<file path="src/rtl/tiny16_loader_pkg.sv">
// Shared types and constants for the tiny16 serial program loader.
// Optional inter-byte timeout is enabled by defining TINY16_LOADER_TIMEOUT_EN.
package tiny16_loader_pkg;

    typedef enum logic [2:0] {
        ST_IDLE,
        ST_LEN_HI,
        ST_LEN_LO,
        ST_DATA_HI,
        ST_DATA_LO,
        ST_CHECK
    } loader_state_t;

    typedef enum logic [1:0] {
        RX_IDLE,
        RX_START,
        RX_DATA,
        RX_STOP
    } rx_state_t;

    localparam logic [7:0] SYNC_BYTE_DEFAULT = 8'hA5;

    // Frame layout: SYNC, LEN_HI, LEN_LO, N x {hi, lo}, CHK.
    localparam int FRAME_HDR_BYTES      = 3;
    localparam int FRAME_BYTES_PER_WORD = 2;
    localparam int FRAME_TRAILER_BYTES  = 1;
    localparam bit WORD_HI_FIRST        = 1'b1;

    function automatic logic [15:0] join_word(input logic [7:0] first, input logic [7:0] second);
        return WORD_HI_FIRST ? {first, second} : {second, first};
    endfunction

endpackage

</file>
<file path="src/rtl/tiny16_uart_rx.sv">
// 8N1 UART receiver: 2-FF synchroniser, mid-bit sampling, start-glitch
// rejection and stop-bit framing check. One-cycle byte_valid / frame_err pulses.
module tiny16_uart_rx
    import tiny16_loader_pkg::*;
#(
    parameter int CLKS_PER_BIT = 104
) (
    input  logic       clk,
    input  logic       srst,
    input  logic       rx,
    output logic [7:0] data_byte,
    output logic       byte_valid,
    output logic       frame_err
);

    localparam int CNT_W = (CLKS_PER_BIT > 1) ? $clog2(CLKS_PER_BIT) : 1;
    localparam logic [CNT_W-1:0] HALF_CNT = CNT_W'(CLKS_PER_BIT / 2 - 1);
    localparam logic [CNT_W-1:0] FULL_CNT = CNT_W'(CLKS_PER_BIT - 1);

    if (CLKS_PER_BIT < 4) begin : g_cpb_check
        $error("tiny16_uart_rx: CLKS_PER_BIT must be at least 4");
    end

    logic             rx_meta_reg, rx_sync_reg, rx_prev_reg;
    rx_state_t        state_reg, state_next;
    logic [CNT_W-1:0] cnt_reg, cnt_next;
    logic [2:0]       bit_reg, bit_next;
    logic [7:0]       shift_reg, shift_next;
    logic             valid_reg, valid_next;
    logic             ferr_reg, ferr_next;

    always_ff @(posedge clk) begin
        if (srst) begin
            rx_meta_reg <= 1'b1;
            rx_sync_reg <= 1'b1;
            rx_prev_reg <= 1'b1;
            state_reg   <= RX_IDLE;
            cnt_reg     <= '0;
            bit_reg     <= '0;
            shift_reg   <= '0;
            valid_reg   <= 1'b0;
            ferr_reg    <= 1'b0;
        end else begin
            rx_meta_reg <= rx;
            rx_sync_reg <= rx_meta_reg;
            rx_prev_reg <= rx_sync_reg;
            state_reg   <= state_next;
            cnt_reg     <= cnt_next;
            bit_reg     <= bit_next;
            shift_reg   <= shift_next;
            valid_reg   <= valid_next;
            ferr_reg    <= ferr_next;
        end
    end

    always_comb begin
        state_next = state_reg;
        cnt_next   = cnt_reg;
        bit_next   = bit_reg;
        shift_next = shift_reg;
        valid_next = 1'b0;
        ferr_next  = 1'b0;
        case (state_reg)
            RX_IDLE: begin
                if (rx_prev_reg && !rx_sync_reg) begin
                    state_next = RX_START;
                    cnt_next   = '0;
                end
            end
            RX_START: begin
                if (cnt_reg == HALF_CNT) begin
                    cnt_next = '0;
                    // A start bit that is high again at mid-bit was only a glitch.
                    if (rx_sync_reg) begin
                        state_next = RX_IDLE;
                    end else begin
                        state_next = RX_DATA;
                        bit_next   = '0;
                    end
                end else begin
                    cnt_next = cnt_reg + 1'b1;
                end
            end
            RX_DATA: begin
                if (cnt_reg == FULL_CNT) begin
                    cnt_next   = '0;
                    shift_next = {rx_sync_reg, shift_reg[7:1]};
                    if (bit_reg == 3'd7) begin
                        state_next = RX_STOP;
                    end else begin
                        bit_next = bit_reg + 3'd1;
                    end
                end else begin
                    cnt_next = cnt_reg + 1'b1;
                end
            end
            RX_STOP: begin
                if (cnt_reg == FULL_CNT) begin
                    cnt_next   = '0;
                    state_next = RX_IDLE;
                    if (rx_sync_reg) begin
                        valid_next = 1'b1;
                    end else begin
                        ferr_next = 1'b1;
                    end
                end else begin
                    cnt_next = cnt_reg + 1'b1;
                end
            end
            default: state_next = RX_IDLE;
        endcase
    end

    assign data_byte  = shift_reg;
    assign byte_valid = valid_reg;
    assign frame_err  = ferr_reg;

endmodule

</file>
<file path="src/rtl/tiny16_loader.sv">
// Serial program loader: receives a framed image over UART, writes it to program
// memory from address 0 and releases CPU_RST only after a good checksum.
// Define TINY16_LOADER_TIMEOUT_EN to abort a load after TIMEOUT_CYCLES of silence.
module tiny16_loader
    import tiny16_loader_pkg::*;
#(
    parameter int         CLKS_PER_BIT   = 104,
    parameter int         ADDR_W         = 16,
    parameter logic [7:0] SYNC_BYTE      = SYNC_BYTE_DEFAULT,
    parameter int         TIMEOUT_CYCLES = 1000000
) (
    input  logic              CLK,
    input  logic              RST,
    input  logic              RX,
    output logic              MEM_WE,
    output logic [ADDR_W-1:0] MEM_ADDR,
    output logic [15:0]       MEM_DATA,
    output logic              CPU_RST,
    output logic              BUSY,
    output logic              DONE,
    output logic              ERR
);

    if (TIMEOUT_CYCLES < 1) begin : g_timeout_check
        $error("tiny16_loader: TIMEOUT_CYCLES must be positive");
    end

    logic [7:0] rx_byte;
    logic       rx_valid;
    logic       rx_ferr;

    tiny16_uart_rx #(
        .CLKS_PER_BIT(CLKS_PER_BIT)
    ) u_rx (
        .clk       (CLK),
        .srst      (RST),
        .rx        (RX),
        .data_byte (rx_byte),
        .byte_valid(rx_valid),
        .frame_err (rx_ferr)
    );

    loader_state_t     state_reg, state_next;
    logic [15:0]       len_reg, len_next;
    logic [15:0]       idx_reg, idx_next;
    logic [7:0]        hi_reg, hi_next;
    logic [7:0]        chk_reg, chk_next;
    logic              mem_we_reg, mem_we_next;
    logic [ADDR_W-1:0] mem_addr_reg, mem_addr_next;
    logic [15:0]       mem_data_reg, mem_data_next;
    logic              cpu_rst_reg, cpu_rst_next;
    logic              busy_reg, busy_next;
    logic              done_reg, done_next;
    logic              err_reg, err_next;

`ifdef TINY16_LOADER_TIMEOUT_EN
    logic [31:0] tmo_cnt_reg, tmo_cnt_next;
`endif

    always_ff @(posedge CLK) begin
        if (RST) begin
            state_reg    <= ST_IDLE;
            len_reg      <= '0;
            idx_reg      <= '0;
            hi_reg       <= '0;
            chk_reg      <= '0;
            mem_we_reg   <= 1'b0;
            mem_addr_reg <= '0;
            mem_data_reg <= '0;
            cpu_rst_reg  <= 1'b1;
            busy_reg     <= 1'b0;
            done_reg     <= 1'b0;
            err_reg      <= 1'b0;
`ifdef TINY16_LOADER_TIMEOUT_EN
            tmo_cnt_reg  <= '0;
`endif
        end else begin
            state_reg    <= state_next;
            len_reg      <= len_next;
            idx_reg      <= idx_next;
            hi_reg       <= hi_next;
            chk_reg      <= chk_next;
            mem_we_reg   <= mem_we_next;
            mem_addr_reg <= mem_addr_next;
            mem_data_reg <= mem_data_next;
            cpu_rst_reg  <= cpu_rst_next;
            busy_reg     <= busy_next;
            done_reg     <= done_next;
            err_reg      <= err_next;
`ifdef TINY16_LOADER_TIMEOUT_EN
            tmo_cnt_reg  <= tmo_cnt_next;
`endif
        end
    end

    always_comb begin
        state_next    = state_reg;
        len_next      = len_reg;
        idx_next      = idx_reg;
        hi_next       = hi_reg;
        chk_next      = chk_reg;
        mem_we_next   = 1'b0;
        mem_addr_next = mem_addr_reg;
        mem_data_next = mem_data_reg;
        cpu_rst_next  = cpu_rst_reg;
        busy_next     = busy_reg;
        done_next     = done_reg;
        err_next      = err_reg;

        if (state_reg != ST_IDLE && rx_ferr) begin
            state_next   = ST_IDLE;
            err_next     = 1'b1;
            busy_next    = 1'b0;
            cpu_rst_next = 1'b1;
        end else if (rx_valid) begin
            case (state_reg)
                ST_IDLE: begin
                    if (rx_byte == SYNC_BYTE) begin
                        state_next   = ST_LEN_HI;
                        cpu_rst_next = 1'b1;
                        busy_next    = 1'b1;
                        done_next    = 1'b0;
                        err_next     = 1'b0;
                        chk_next     = '0;
                        idx_next     = '0;
                    end
                end
                ST_LEN_HI: begin
                    len_next[15:8] = rx_byte;
                    state_next     = ST_LEN_LO;
                end
                ST_LEN_LO: begin
                    len_next[7:0] = rx_byte;
                    state_next    = ({len_reg[15:8], rx_byte} == 16'd0) ? ST_CHECK : ST_DATA_HI;
                end
                ST_DATA_HI: begin
                    hi_next    = rx_byte;
                    chk_next   = chk_reg ^ rx_byte;
                    state_next = ST_DATA_LO;
                end
                ST_DATA_LO: begin
                    mem_we_next   = 1'b1;
                    mem_addr_next = ADDR_W'(idx_reg);
                    mem_data_next = join_word(hi_reg, rx_byte);
                    chk_next      = chk_reg ^ rx_byte;
                    idx_next      = idx_reg + 16'd1;
                    state_next    = (idx_reg + 16'd1 == len_reg) ? ST_CHECK : ST_DATA_HI;
                end
                ST_CHECK: begin
                    if (rx_byte == chk_reg) begin
                        done_next    = 1'b1;
                        cpu_rst_next = 1'b0;
                    end else begin
                        err_next = 1'b1;
                    end
                    busy_next  = 1'b0;
                    state_next = ST_IDLE;
                end
                default: state_next = ST_IDLE;
            endcase
        end

`ifdef TINY16_LOADER_TIMEOUT_EN
        // Counter restarts on every received byte and only runs mid-load.
        tmo_cnt_next = (rx_valid || !busy_reg) ? 32'd0 : tmo_cnt_reg + 32'd1;
        if (busy_reg && !rx_valid && !rx_ferr && tmo_cnt_reg == 32'(TIMEOUT_CYCLES - 1)) begin
            state_next   = ST_IDLE;
            err_next     = 1'b1;
            busy_next    = 1'b0;
            cpu_rst_next = 1'b1;
            tmo_cnt_next = 32'd0;
        end
`endif
    end

    assign MEM_WE   = mem_we_reg;
    assign MEM_ADDR = mem_addr_reg;
    assign MEM_DATA = mem_data_reg;
    assign CPU_RST  = cpu_rst_reg;
    assign BUSY     = busy_reg;
    assign DONE     = done_reg;
    assign ERR      = err_reg;

endmodule

</file>
<file path="config.mk">
export PLATFORM = asap7
export DESIGN_NAME = tiny16_loader
export DESIGN_NICKNAME = d
export VERILOG_FILES = /design/src/rtl/tiny16_loader_pkg.sv /design/src/rtl/tiny16_uart_rx.sv /design/src/rtl/tiny16_loader.sv
export SDC_FILE = /design/constraint.sdc
export NUM_CORES = 1
export LEC_CHECK = 0
export ABC_CLOCK_PERIOD_IN_PS = 1205
export CORE_ASPECT_RATIO = 1.2
export CORE_MARGIN = 1
export CORE_UTILIZATION = 55
export CORNER = WC
export DETAILED_ROUTE_END_ITERATION = 8
export DONT_BUFFER_PORTS = 1
export GPL_ROUTABILITY_DRIVEN = 0
export PLACE_DENSITY_LB_ADDON = 0.25
export SETUP_SLACK_MARGIN = 30.0
export SLEW_MARGIN = 15
export SYNTH_ARGS = -nofsm -noshare
export SYNTH_HDL_FRONTEND = slang
export SYNTH_HIERARCHICAL = 1
export SYNTH_MINIMUM_KEEP_SIZE = 0
export SYNTH_SLANG_ARGS = --single-unit
</file>
<file path="constraint.sdc">
# times in ps, capacitances in fF
create_clock -name CLK -period 1205 [get_ports CLK]
set_clock_uncertainty 15 [all_clocks]
set_input_delay 120.5 -clock CLK [delete_from_list [all_inputs] [get_ports CLK]]
set_output_delay 120.5 -clock CLK [all_outputs]
set_load 1 [all_outputs]
</file>
After elaboration in Yosys (flattened, before gate mapping)
Cells that the tools add are included.

Bits of input ports: 3. Output and inout port bits: 37. Logic and storage cells: 125. Flip-flop bits (word level): 113.

$add $sub $neg: 3. Bitwise gates (word level): 5. Reductions and logical operators: 32. Muxes and demuxes: 38. Equality and inequality tests: 25.

Operator list (number): 16-bit one-hot mux with 2 select lines (1); 3-bit 2-to-1 mux (7); 7-bit 2-to-1 mux (3); 7-bit one-hot mux with 3 select lines (1); 16-bit by 1-bit adder with 16-bit output (second input constant) (1); 16-bit equality test (1); 16-bit logical NOT (1); 16-bit 2-to-1 mux (1); 8-bit one-hot mux with 2 select lines (1); 4-bit AND reduction (4); 3-bit one-hot mux with 5 select lines (1); 3-bit AND reduction (5); 5-bit AND reduction (3); 2-bit 2-to-1 mux (6); 1-bit 2-to-1 mux (10); 2-bit by 1-bit inequality test with 1-bit output (second input constant) (5); 2-bit nonzero test (5); 3-bit equality test (second input constant) (3); 8-bit equality test (1); 8-bit equality test (second input constant) (1); 8-bit 2-to-1 mux (1); 2-bit inequality test (second input constant) (4); 1-bit one-hot mux with 2 select lines (4); 2-bit one-hot mux with 4 select lines (1); other kinds (20) (32).

Depth between registers and ports, before layout
Gate-level depths: netlist (run 1).

Depth in word-level cells: 5. Gate-level depth with buffers: 10. Depth with buffers taken out: 9.

Hierarchy
Netlist (run 1), hierarchy kept.

By module, submodules not included: tiny16_loader (cells an instance 614, sequential area each 25.661 sq um, times used 1, area an instance 73.308 sq um); tiny16_uart_rx (cells an instance 157, sequential area each 7.290 sq um, times used 1, area an instance 19.858 sq um).

Worst setup path before layout (run 1)
OpenSTA, ideal clock, no wires.

Path type: register to register. Start: register idx_reg[2]. End: register, netlist name state_reg[2]. Setup slack: 599.0 ps. Path buffers: 2. Data arrival time: 563.0 ps. Stages on the path, launching flop included: 10. Required time: 1161.9 ps. Period minus slack after synthesis: 606.0 ps. Setup time: 28.1 ps. Cells stage by stage: DFFHQNx1 > OR5x1 > BUFx6f > OR4x1 > BUFx6f > OR4x2 > AO32x1 > AOI211x1 > AND5x1 > AO21x2.

RTL lines: start, declared (RTL line tiny16_loader.sv:45) `logic [15:0] idx_reg, idx_next;`; start signal, assigned (RTL line tiny16_loader.sv:80) `idx_reg <= idx_next;`.

==> results of run 1 <==
stage by stage:
stage / worst slack (ps) / hold slack (ps) / total power [mW] / utilization
global route: 398 / 11.1 / 0.233 / 0.561
floorplan: 599 / 52.4 / 0.113 / -
detailed placement: 434 / 54.1 / 0.113 / 0.523
finish: 424 / 16.9 / 0.228 / 0.561
global placement: 450 / 52.6 / 0.113 / 0.523
CTS: 437 / 0.708 / 0.229 / 0.561
layer usage:
layer	part of all wire	routed length [um]	GRT usage	vias up
M1	-	-	-	2348
M2	0.37	610	0.198	3146
M3	0.51	830	0.184	290
M4	0.093	152	0.0270	42
M5	0.022	36	0.0228	2
M6	0	0	0	0
M7	0	0	0	-
final cells by class:
cell class | instances | area share
clock buffer | 29 | 0.0638
multi-input combinational | 427 | 0.488
clock inverter | 3 | 0.00235
timing repair buffer | 8 | 0.00657
sequential | 113 | 0.354
inverter | 111 | 0.0527
tap | 104 | 0.0325
cells in the final DEF, fill, tap and decap left out, types with 3 or more instances in the layout:
| cell type | instances |
|---|---|
| AND3x1 | 23 |
| OR2x4 | 3 |
| OA211x2 | 75 |
| AND2x2 | 14 |
| OR4x2 | 3 |
| INVx2 | 4 |
| BUFx4f | 5 |
| OA21x2 | 34 |
| AND5x1 | 4 |
| AND4x1 | 5 |
| OR5x2 | 3 |
| INVx3 | 3 |
| XNOR2x2 | 31 |
| BUFx10 | 19 |
| OAI21x1 | 6 |
| OR3x1 | 28 |
| BUFx2 | 7 |
| AO21x1 | 59 |
| NOR3x1 | 4 |
| NOR2x1 | 23 |
| DFFHQNx1 | 113 |
| OR5x1 | 5 |
| AO22x1 | 3 |
| OR4x1 | 12 |
| AO221x1 | 3 |
| NAND2x1 | 50 |
| AOI21x1 | 12 |
| OR2x2 | 7 |
| INVx1 | 107 |
| AO32x1 | 6 |
| BUFx24 | 3 |
| NAND3x1 | 4 |
logic make-up (layout without fill, tap and decap cells):
| logic type | Yosys count | after routing | share of synthesized area |
|---|---|---|---|
| DFF | 113 | 113 | 0.354 |
| xor gates and xnor gates | 33 | 33 | 0.0570 |
| AOI/OAI and AO/OA | 205 | 205 | 0.238 |
| and+or+nand+nor | 189 | 189 | 0.193 |
| buffers and inverters | 231 | 151 | 0.158 |
worst min-delay path by stage:
stage	endpoint	depth (start not counted)	slack, ps	from
6_report	u_rx/cnt_reg[2]$_SDFFE_PP0P_	2	17	RST
3_5_place_dp	u_rx/rx_sync_reg$_SDFF_PP1_	1	54	u_rx/rx_meta_reg$_SDFF_PP1_
2_1_floorplan	u_rx/rx_sync_reg$_SDFF_PP1_	1	52	u_rx/rx_meta_reg$_SDFF_PP1_
5_1_grt	u_rx/rx_meta_reg$_SDFF_PP1_	2	11	RX
4_1_cts	idx_reg[9]$_SDFFE_PP0P_	2	0.7	RST
3_3_place_gp	u_rx/rx_sync_reg$_SDFF_PP1_	1	53	u_rx/rx_meta_reg$_SDFF_PP1_
critical path: stages, from the launching register on:
cell and delay [ps]:
DFFHQNx1 147, AND3x1 140, OA31x2 86, NOR3x1 26
BUFx3 75, NAND2x1 76, BUFx2 101, OA211x2 69
power groups by stage:
stage	Combinational (mW)	Clock [mW]	Sequential [mW]
after global placement	0.0173	0	0.0955
after floorplan	0.0183	0	0.0948
after detailed placement	0.0175	0	0.0955
after global routing	0.0188	0.121	0.0927
final	0.0180	0.117	0.0927
after CTS	0.0179	0.118	0.0926
repair_timing:
action,in CTS,in global routing
endpoints found under the hold margin,13,1
endpoints found under the setup margin,0,0
hold buffers,2,1
setup buffers,0,0
==> qor.csv, run 1 <==
metric;value;unit
CTS Root Buffer Type;BUFx4;
Distinct cells, synth;41;
Slew Limit Fails;0;
Residual DRC;0;
first-pass GRT wire length;2580;um
RSZ-0062 raised after global routing;no;
initial DRC count;150;
Final HPWL DP;1100;um
R2R Setup Slk;424;ps
Rows;52;
maximum clock frequency;1280;MHz
Worst-Margin Slew;211;ps
#FFs+latches synth;113;
kind of critical path;reg -> reg;
I/O pin total;40;
CTS buffer count;17;
Internal Power;178;uW
P&R area growth vs syn;0.0316;%
clk sink count;113;
yosys warns;33;
clock power share;0.514;
worst-case clock buffer depth;2;
largest net degree at the start of global routing;47;
largest cells by area after synthesis;DFFHQNx1, OA211x2, BUFx2, AO21x1, XNOR2x2;
vias in the first global route;5271;
period utilization;0.648;
ys async rst share;0;
Crit. Startpoint;state_reg[2]$_SDFFE_PP0P_;
Worst EP required;1288;ps
Total Neg Setup Slack;0;ps
Routed WL per cell;2.05;um
TritonCTS clock tree;built;
sequential-to-total area share from yosys stat;0.354;
gr ovfl total;0;
Max Cap Violations;0;
share of post-route cells with drive strength above 1;0.318;
via count;5828;
synthesized area;93.2;um2
Reg2Reg Capture Point;MEM_DATA[15]$_SDFFE_PP0P_;
Max IR drop VDD;968;uV
drt pass-1 iters;4;
power per standard cell area;2440;nW/um2
Slew HR;0.341;
Sw Share;0.214;
Post-Route WL;1630;um
Sequential Area;33.0;um2
multi-input logic area;45.5;um2
CORE AREA;166;um2
diode count;0;
synth cell count leaders;DFFHQNx1, INVx1, BUFx2, OA211x2, AO21x1;
Crit Path Max Fanout;42;
H-tree depth;4;
Post-CTS Resized;0;
Critical Path AT;863;ps
cell count after placement;760;
CP Launch Type;flop;
Top FF cell, synth;DFFHQNx1;
fin crit period;781;ps
syn nets;774;
Comb power frac;0.079;
Min-Delay Path Class;in -> reg;
# setup viols final;0;
Die ar.;226;um2
status;finished, final reports clean;
Cells after Synth;771;
quantity of I/O buffers inserted on ports;0;
Hold Vio Cnt, Final;0;
Reg power frac;0.407;
fillcell total;830;
Post-DP Area;86.8;um2
final instance area;93.2;um2
Psw;48.7;uW
count leader, synth;DFFHQNx1;
Routed Antenna Nets;0;
Final #Nets;681;
clock latency on the worst-skew pair;122;ps
clock-pin slew on the worst setup and hold paths;21;ps
post-synth top area share;0.354;
reg2reg path depth;7;
reg2reg start;state_reg[2]$_SDFFE_PP0P_;
non-filler cells, final;795;
die span in y;16.3;um
Static Leak;1320;nW
post-synth top area cell;DFFHQNx1;
Die Wd;13.9;um
drt via density;7.33;
worst setup path end;MEM_DATA[15]$_SDFFE_PP0P_;
Total GRT Usage;0.0892;
Initial Util;0.561;
critical path capture point type;flop;
syn avg cell area;0.121;um2
Power figures use the tool's default switching activity.
==> run 2, diff against run 1 <==
- ABC_CLOCK_PERIOD_IN_PS: 1205 -> 630
- clock period: 1205 -> 630 ps (I/O delays scaled with it)
==> run 2 against run 1 <==
Net effect: sequential share of layout area shrank 0.38 points; clock power grew 80%; clock-buffer cell count shrank 2; core utilization grew 0.61 points; sequential power grew 91%; maximum frequency grew 35%; global-route usage grew 0.25 points.
==> qor.csv, run 2 (same netlist as run 1, synthesis figures left out) <==
metric;value;unit;change
quantity of I/O buffers inserted on ports;0;;unchanged
Routed Antenna Nets;0;;unchanged
clk sink count;113;;unchanged
Die ar.;226;um2;unchanged
CTS buffer count;17;;unchanged
clock-pin slew on the worst setup and hold paths;20;ps;about the same
Reg power frac;0.420;;+0.013
Hold Vio Cnt, Final;0;;unchanged
H-tree depth;4;;unchanged
Crit. Startpoint;idx_reg[3]$_SDFFE_PP0P_;;
first-pass GRT wire length;2670;um;+3.3%
most common cell after layout, fill and taps aside;DFFHQNx1;;
largest net degree at the start of global routing;55;;+17%
TritonCTS clock tree;built;;
Slew Limit Fails;0;;unchanged
kind of critical path;reg -> reg;;
CP Launch Type;flop;;
commonest non-fill, non-tap cells in the layout;DFFHQNx1, INVx1, OA211x2;;
Min-Delay Path Class;in -> reg;;
vias in the first global route;5450;;+3.4%
Slew HR;0.240;;-0.101
drt pass-1 iters;4;;unchanged
period utilization;0.917;;+0.269
multi-input logic area;45.5;um2;unchanged
Max IR drop VDD;2570;uV;+170%
Setup WS pre-CTS;66.7;ps;-368 ps
fillcell total;832;;+0.24%
R2R Setup Slk;52;ps;-372 ps
Psw;92.7;uW;+90%
CTS Root Buffer Type;BUFx4;;
Comb power frac;0.081;;+0.002
clock latency on the worst-skew pair;122;ps;about the same
reg2reg start;idx_reg[3]$_SDFFE_PP0P_;;
Initial Util;0.561;;unchanged
worst-case clock buffer depth;2;;unchanged
Total GRT Usage;0.0917;;+0.00251
Sequential Area;33.0;um2;unchanged
initial DRC count;138;;-8.0%
gr ovfl total;0;;unchanged
clock power share;0.499;;-0.015
Worst-Margin Slew;243;ps;+32.3 ps
maximum clock frequency;1730;MHz;+35%
Worst Slack Setup Final;52.3;ps;-372 ps
Sw Share;0.220;;+0.00584
share of post-route cells with drive strength above 1;0.337;;+0.0182
Internal Power;328;uW;+84%
Reg2Reg Capture Point;state_reg[1]$_SDFFE_PP0P_;;
Worst EP required;725;ps;-563 ps
critical path capture point type;flop;;
I/O pin total;40;;unchanged
Static Leak;1340;nW;+1.9%
# setup viols final;0;;unchanged
Crit Path Max Fanout;7;;-83%
Post-Route WL;1680;um;+3.1%
diode count;0;;unchanged
Die Wd;13.9;um;unchanged
worst setup path end;state_reg[1]$_SDFFE_PP0P_;;
P&R area growth vs syn;1.13;%;
via count;6100;;+4.7%
Rows;52;;unchanged
drt via density;7.49;;+2.2%
die span in y;16.3;um;unchanged
Critical Path AT;672;ps;-191 ps
Total Neg Setup Slack;0;ps;unchanged
Hold Crit Depth;4;;+2
Max Cap Violations;0;;unchanged
Residual DRC;0;;unchanged
CORE AREA;166;um2;unchanged
fin crit period;578;ps;-203 ps
RSZ-0062 raised after global routing;no;;
reg2reg path depth;8;;+1
power per standard cell area;4480;nW/um2;+83%
Final HPWL DP;1140;um;+3.6%
status;finished, final reports clean;;
Final #Nets;701;;+2.9%
Routed WL per cell;2.06;um;+0.66%
run 2: cell types whose count changed in the layout (fill, tap and decap cells not counted), sizes merged:
| cell | before | now |
|---|---|---|
| INV | 114 | 115 |
| BUF | 37 | 55 |
run 2: power groups by stage:
| stage | sequential (mW) | combinational [mW] | clock (mW) |
|---|---|---|---|
| after floorplan | 0.181 | 0.0339 | 0 |
| after global placement | 0.182 | 0.0322 | 0 |
| after detailed placement | 0.182 | 0.0327 | 0 |
| after CTS | 0.177 | 0.0339 | 0.213 |
| after global routing | 0.177 | 0.0355 | 0.220 |
| final | 0.177 | 0.0342 | 0.211 |
run 2: critical path, stage by stage (launching register included):
cell and delay, ps:
DFFHQNx1 100, OR5x1 87, BUFx2 50, OR3x1 69
OR2x2 53, XNOR2x2 46, AND5x1 59, AND5x1 66
AOI21x1 19
run 2: worst min-delay path by stage:
| stage | slack (ps) | end | from |
|---|---|---|---|
| floorplan | 52 | u_rx/rx_sync_reg$_SDFF_PP1_ | u_rx/rx_meta_reg$_SDFF_PP1_ |
| global placement | 41 | u_rx/bit_reg[1]$_SDFFE_PP0P_ | RST |
| detailed placement | 41 | u_rx/bit_reg[1]$_SDFFE_PP0P_ | RST |
| CTS | 11 | u_rx/rx_meta_reg$_SDFF_PP1_ | RX |
| global route | 6 | u_rx/rx_meta_reg$_SDFF_PP1_ | RX |
| finish | 14 | u_rx/rx_meta_reg$_SDFF_PP1_ | RX |
run 2: metal layers:
metal	track usage	routed length, um	up-vias
M7	0	0	-
M6	0	0	0
M5	0.0216	31	0
M4	0.0308	134	46
M3	0.189	867	290
M2	0.204	645	3377
M1	-	-	2387
run 2: timing repair:
action	in CTS	in global routing
setup buffers	0	0
hold endpoints to repair	24	0
resized for setup	0	0
setup endpoints to repair	0	0
hold buffers	6	0
run 2: cell type report:
class	count	area share
multi-input cells	427	0.483
inverters	111	0.0522
clock buffers	27	0.0576
clock inverters	4	0.00340
well taps	104	0.0322
repair buffers	28	0.0218
flip-flops and latches	113	0.350
run 2: stage by stage:
step	instances	power, mW	cell area (um2)	hold slack, ps	utilization
after global routing	814	0.432	94.2	6.19	0.567
final	814	0.422	94.2	14.3	0.567
after CTS	814	0.424	94.2	10.7	0.567
after detailed placement	777	0.215	88.0	41.2	0.530
after floorplan	771	0.215	93.2	52.4	-
after global placement	777	0.215	88.0	41.3	0.530
==> run 3, diff against run 2 <==
- ABC_AREA: unset -> 1
- SYNTH_HIERARCHICAL: 1 -> unset
- SYNTH_MINIMUM_KEEP_SIZE: 0 -> unset
==> run 3 against run 2 <==
Net effect: via count fell by 7.8%; largest cell class unchanged; register-to-register slack improved by 29 ps; non-clock buffer count fell by 11; first-iteration DRC count fell by 53%; critical endpoint is now idx_reg[14]$_SDFFE_PP0P_; synthesized area fell by 2.5%; global-route usage fell by 0.23 points; worst hold slack got worse by 6.0 ps; total power fell by 7.6%.
==> qor.csv, run 3 <==
metric;value;unit;change
status;finished, final reports clean;;
Total GRT Usage;0.0894;;-0.00231
CP bufs+invs;2;;+1
gr ovfl total;0;;unchanged
Reg2Reg Capture Point;idx_reg[14]$_SDFFE_PP0P_;;
worst path cell trace;INVx2, OR3x1, NAND2x2, AND3x1, BUFx3, AND3x1, OA21x2;;
Top FF cell, synth;DFFHQNx1;;
most frequent CP cell;AND3x1;;
Post-CTS Resized;0;;unchanged
quantity of I/O buffers inserted on ports;0;;unchanged
CP Launch Type;flop;;
hold endpoint;u_rx.cnt_reg[3]$_SDFFE_PP0P_;;
Post-Route WL;1570;um;-6.6%
Critical Path AT;634;ps;-38 ps
most common cell after layout, fill and taps aside;INVx1;;
reg2reg start;state_reg[1]$_SDFFE_PP0P_;;
via count;5626;;-7.8%
Final HPWL DP;1140;um;-0.63%
drt pass-1 iters;2;;-2
count leader, synth;INVx1;;
Initial Util;0.566;;+0.00452
die span in y;16.1;um;-1.1%
kind of critical path;reg -> reg;;
Max Cap Violations;0;;unchanged
share of post-route cells with drive strength above 1;0.282;;-0.0543
slowest stage cell, crit path;DFFHQNx1;;
synth cell count leaders;INVx1, DFFHQNx1, OA21x2, NAND2x1, NOR2x1;;
R2R Setup Slk;81;ps;+29 ps
fin crit period;549;ps;-29.0 ps
Final #Nets;716;;+2.1%
power per standard cell area;4120;nW/um2;-8.1%
# setup viols final;0;;unchanged
Cells after Synth;745;;-3.4%
Rows;51;;-1.9%
CP delay by family, top;simple AND/OR/NAND/NOR gates;;
clock-pin slew on the worst setup and hold paths;22;ps;about the same
Worst EP required;715;ps;-9 ps
HP Start;RST;;
Internal Power;309;uW;-5.8%
clock latency on the worst-skew pair;123;ps;about the same
yosys warns;1;;-97%
Distinct cells, synth;33;;-20%
Routed Antenna Nets;0;;unchanged
CORE AREA;161;um2;-3.3%
Slew HR;0.246;;+0.00620
Setup WS pre-CTS;87.1;ps;+20.4 ps
drt via density;6.79;;-9.3%
maximum clock frequency;1820;MHz;+5.3%
CP max stage delay;110;ps;+10 ps
reg2reg path depth;7;;-1
syn avg cell area;0.122;um2;+0.92%
Residual DRC;0;;unchanged
Die Wd;13.7;um;-1.1%
Crit Path Max Fanout;47;;+40
Worst Slack Setup Final;81.3;ps;+29.0 ps
Total Neg Setup Slack;0;ps;unchanged
sequential-to-total area share from yosys stat;0.363;;+0.00902
critical path capture point type;flop;;
Static Leak;1310;nW;-2.2%
period utilization;0.871;;-0.0460
Hold Vio Cnt, Final;0;;unchanged
Sw Share;0.204;;-0.0157
worst-case clock buffer depth;2;;unchanged
largest cells by area after synthesis;DFFHQNx1, OA21x2, INVx1, NAND2x1, AOI21x1;;
commonest non-fill, non-tap cells in the layout;INVx1, DFFHQNx1, OA21x2;;
#FFs+latches synth;113;;unchanged
Routed WL per cell;1.89;um;-8.1%
first-pass GRT wire length;2560;um;-4.2%
post-synth top area cell;DFFHQNx1;;
H-tree depth;4;;unchanged
ys async rst share;0;;unchanged
synthesized area;90.8;um2;-2.5%
Min-Delay Path Class;in -> reg;;
Worst-Margin Slew;241;ps;-1.98 ps
Psw;79.5;uW;-14%
TritonCTS clock tree;built;;
Comb power frac;0.031;;-0.050
syn nets;748;;-3.4%
RSZ-0062 raised after global routing;no;;
vias in the first global route;5472;;+0.40%
Hold Crit Depth;2;;-2
largest net degree at the start of global routing;69;;+25%
Reg power frac;0.437;;+0.017
I/O pin total;40;;unchanged
Max IR drop VDD;1650;uV;-36%
Die ar.;221;um2;-2.2%
CTS Root Buffer Type;BUFx4;;
diode count;0;;unchanged
P&R area growth vs syn;4.22;%;
post-synth top area share;0.363;;+0.00902
Slew Limit Fails;0;;unchanged
initial DRC count;65;;-53%
clk sink count;113;;unchanged
CTS buffer count;17;;unchanged
clock power share;0.531;;+0.032
## run 3: changes by cell type after synthesis, sizes merged, moves of 15 or more
cell   delta
BUF      -52
OA211    -48
OA21     +36
NOR2     +35
AOI21    +33
AO21     -30
XNOR2    -29
OR3      -18
NAND2    +15
XOR2     +15
## run 3: how the worst max path moves through the flow
stage	from	endpoint	slack (ps)	depth (start not counted)
final	state_reg[1]$_SDFFE_PP0P_	idx_reg[14]$_SDFFE_PP0P_	81	7
after global routing	idx_reg[0]$_SDFFE_PP0P_	state_reg[1]$_SDFFE_PP0P_	57	12
after CTS	idx_reg[0]$_SDFFE_PP0P_	state_reg[1]$_SDFFE_PP0P_	84	12
after detailed placement	idx_reg[0]$_SDFFE_PP0P_	state_reg[1]$_SDFFE_PP0P_	87	12
after global placement	idx_reg[0]$_SDFFE_PP0P_	state_reg[1]$_SDFFE_PP0P_	96	11
after floorplan	state_reg[1]$_SDFFE_PP0P_	idx_reg[5]$_SDFFE_PP0P_	153	9
## run 3: per-stage QoR
stage	std cells	util	cell area [um2]	hold slack (ps)	power (mW)
floorplan	745	-	90.8	52.4	0.187
global placement	792	0.553	88.8	44.6	0.187
detailed placement	792	0.553	88.8	44.2	0.187
CTS	828	0.590	94.7	7.94	0.391
global route	828	0.590	94.7	8.30	0.398
finish	828	0.590	94.7	8.30	0.390
## run 3: area by class of cell
class / count / area, um2
Clock inverter: 5 / 0.394
Timing Repair Buffer: 17 / 1.27
Multi-Input combinational cell: 439 / 46.3
Tap cell: 102 / 2.97
Sequential cell: 113 / 33.0
Fill cell: 814 / 65.9
Inverter: 125 / 5.54
Clock buffer: 27 / 5.22
## run 3: power by group through the flow
stage | clock network [mW] | registers, mW | logic [mW]
after floorplan | 0 | 0.175 | 0.0121
after global placement | 0 | 0.176 | 0.0108
after detailed placement | 0 | 0.176 | 0.0110
after CTS | 0.208 | 0.170 | 0.0121
after global routing | 0.215 | 0.170 | 0.0127
final | 0.207 | 0.170 | 0.0122
## run 3: what timing repair did
item	CTS	global route
setup buffers	0	0
hold buffers	4	0
endpoints found under the setup margin	0	0
hold endpoints to repair	27	0
## run 3: kinds of logic after synthesis
family	Yosys count	share of synthesized area
compound gates	198	0.238
xor+xnor	19	0.0335
flops	113	0.363
buf+inv	193	0.127
simple gates	222	0.238
## run 3: per-layer routing
metal	global-route usage	up-vias	wire, um
M1	-	2315	-
M2	0.172	3055	558
M3	0.208	212	884
M4	0.0270	44	89
M5	0.0232	0	37
M6	0	0	0
M7	0	-	0
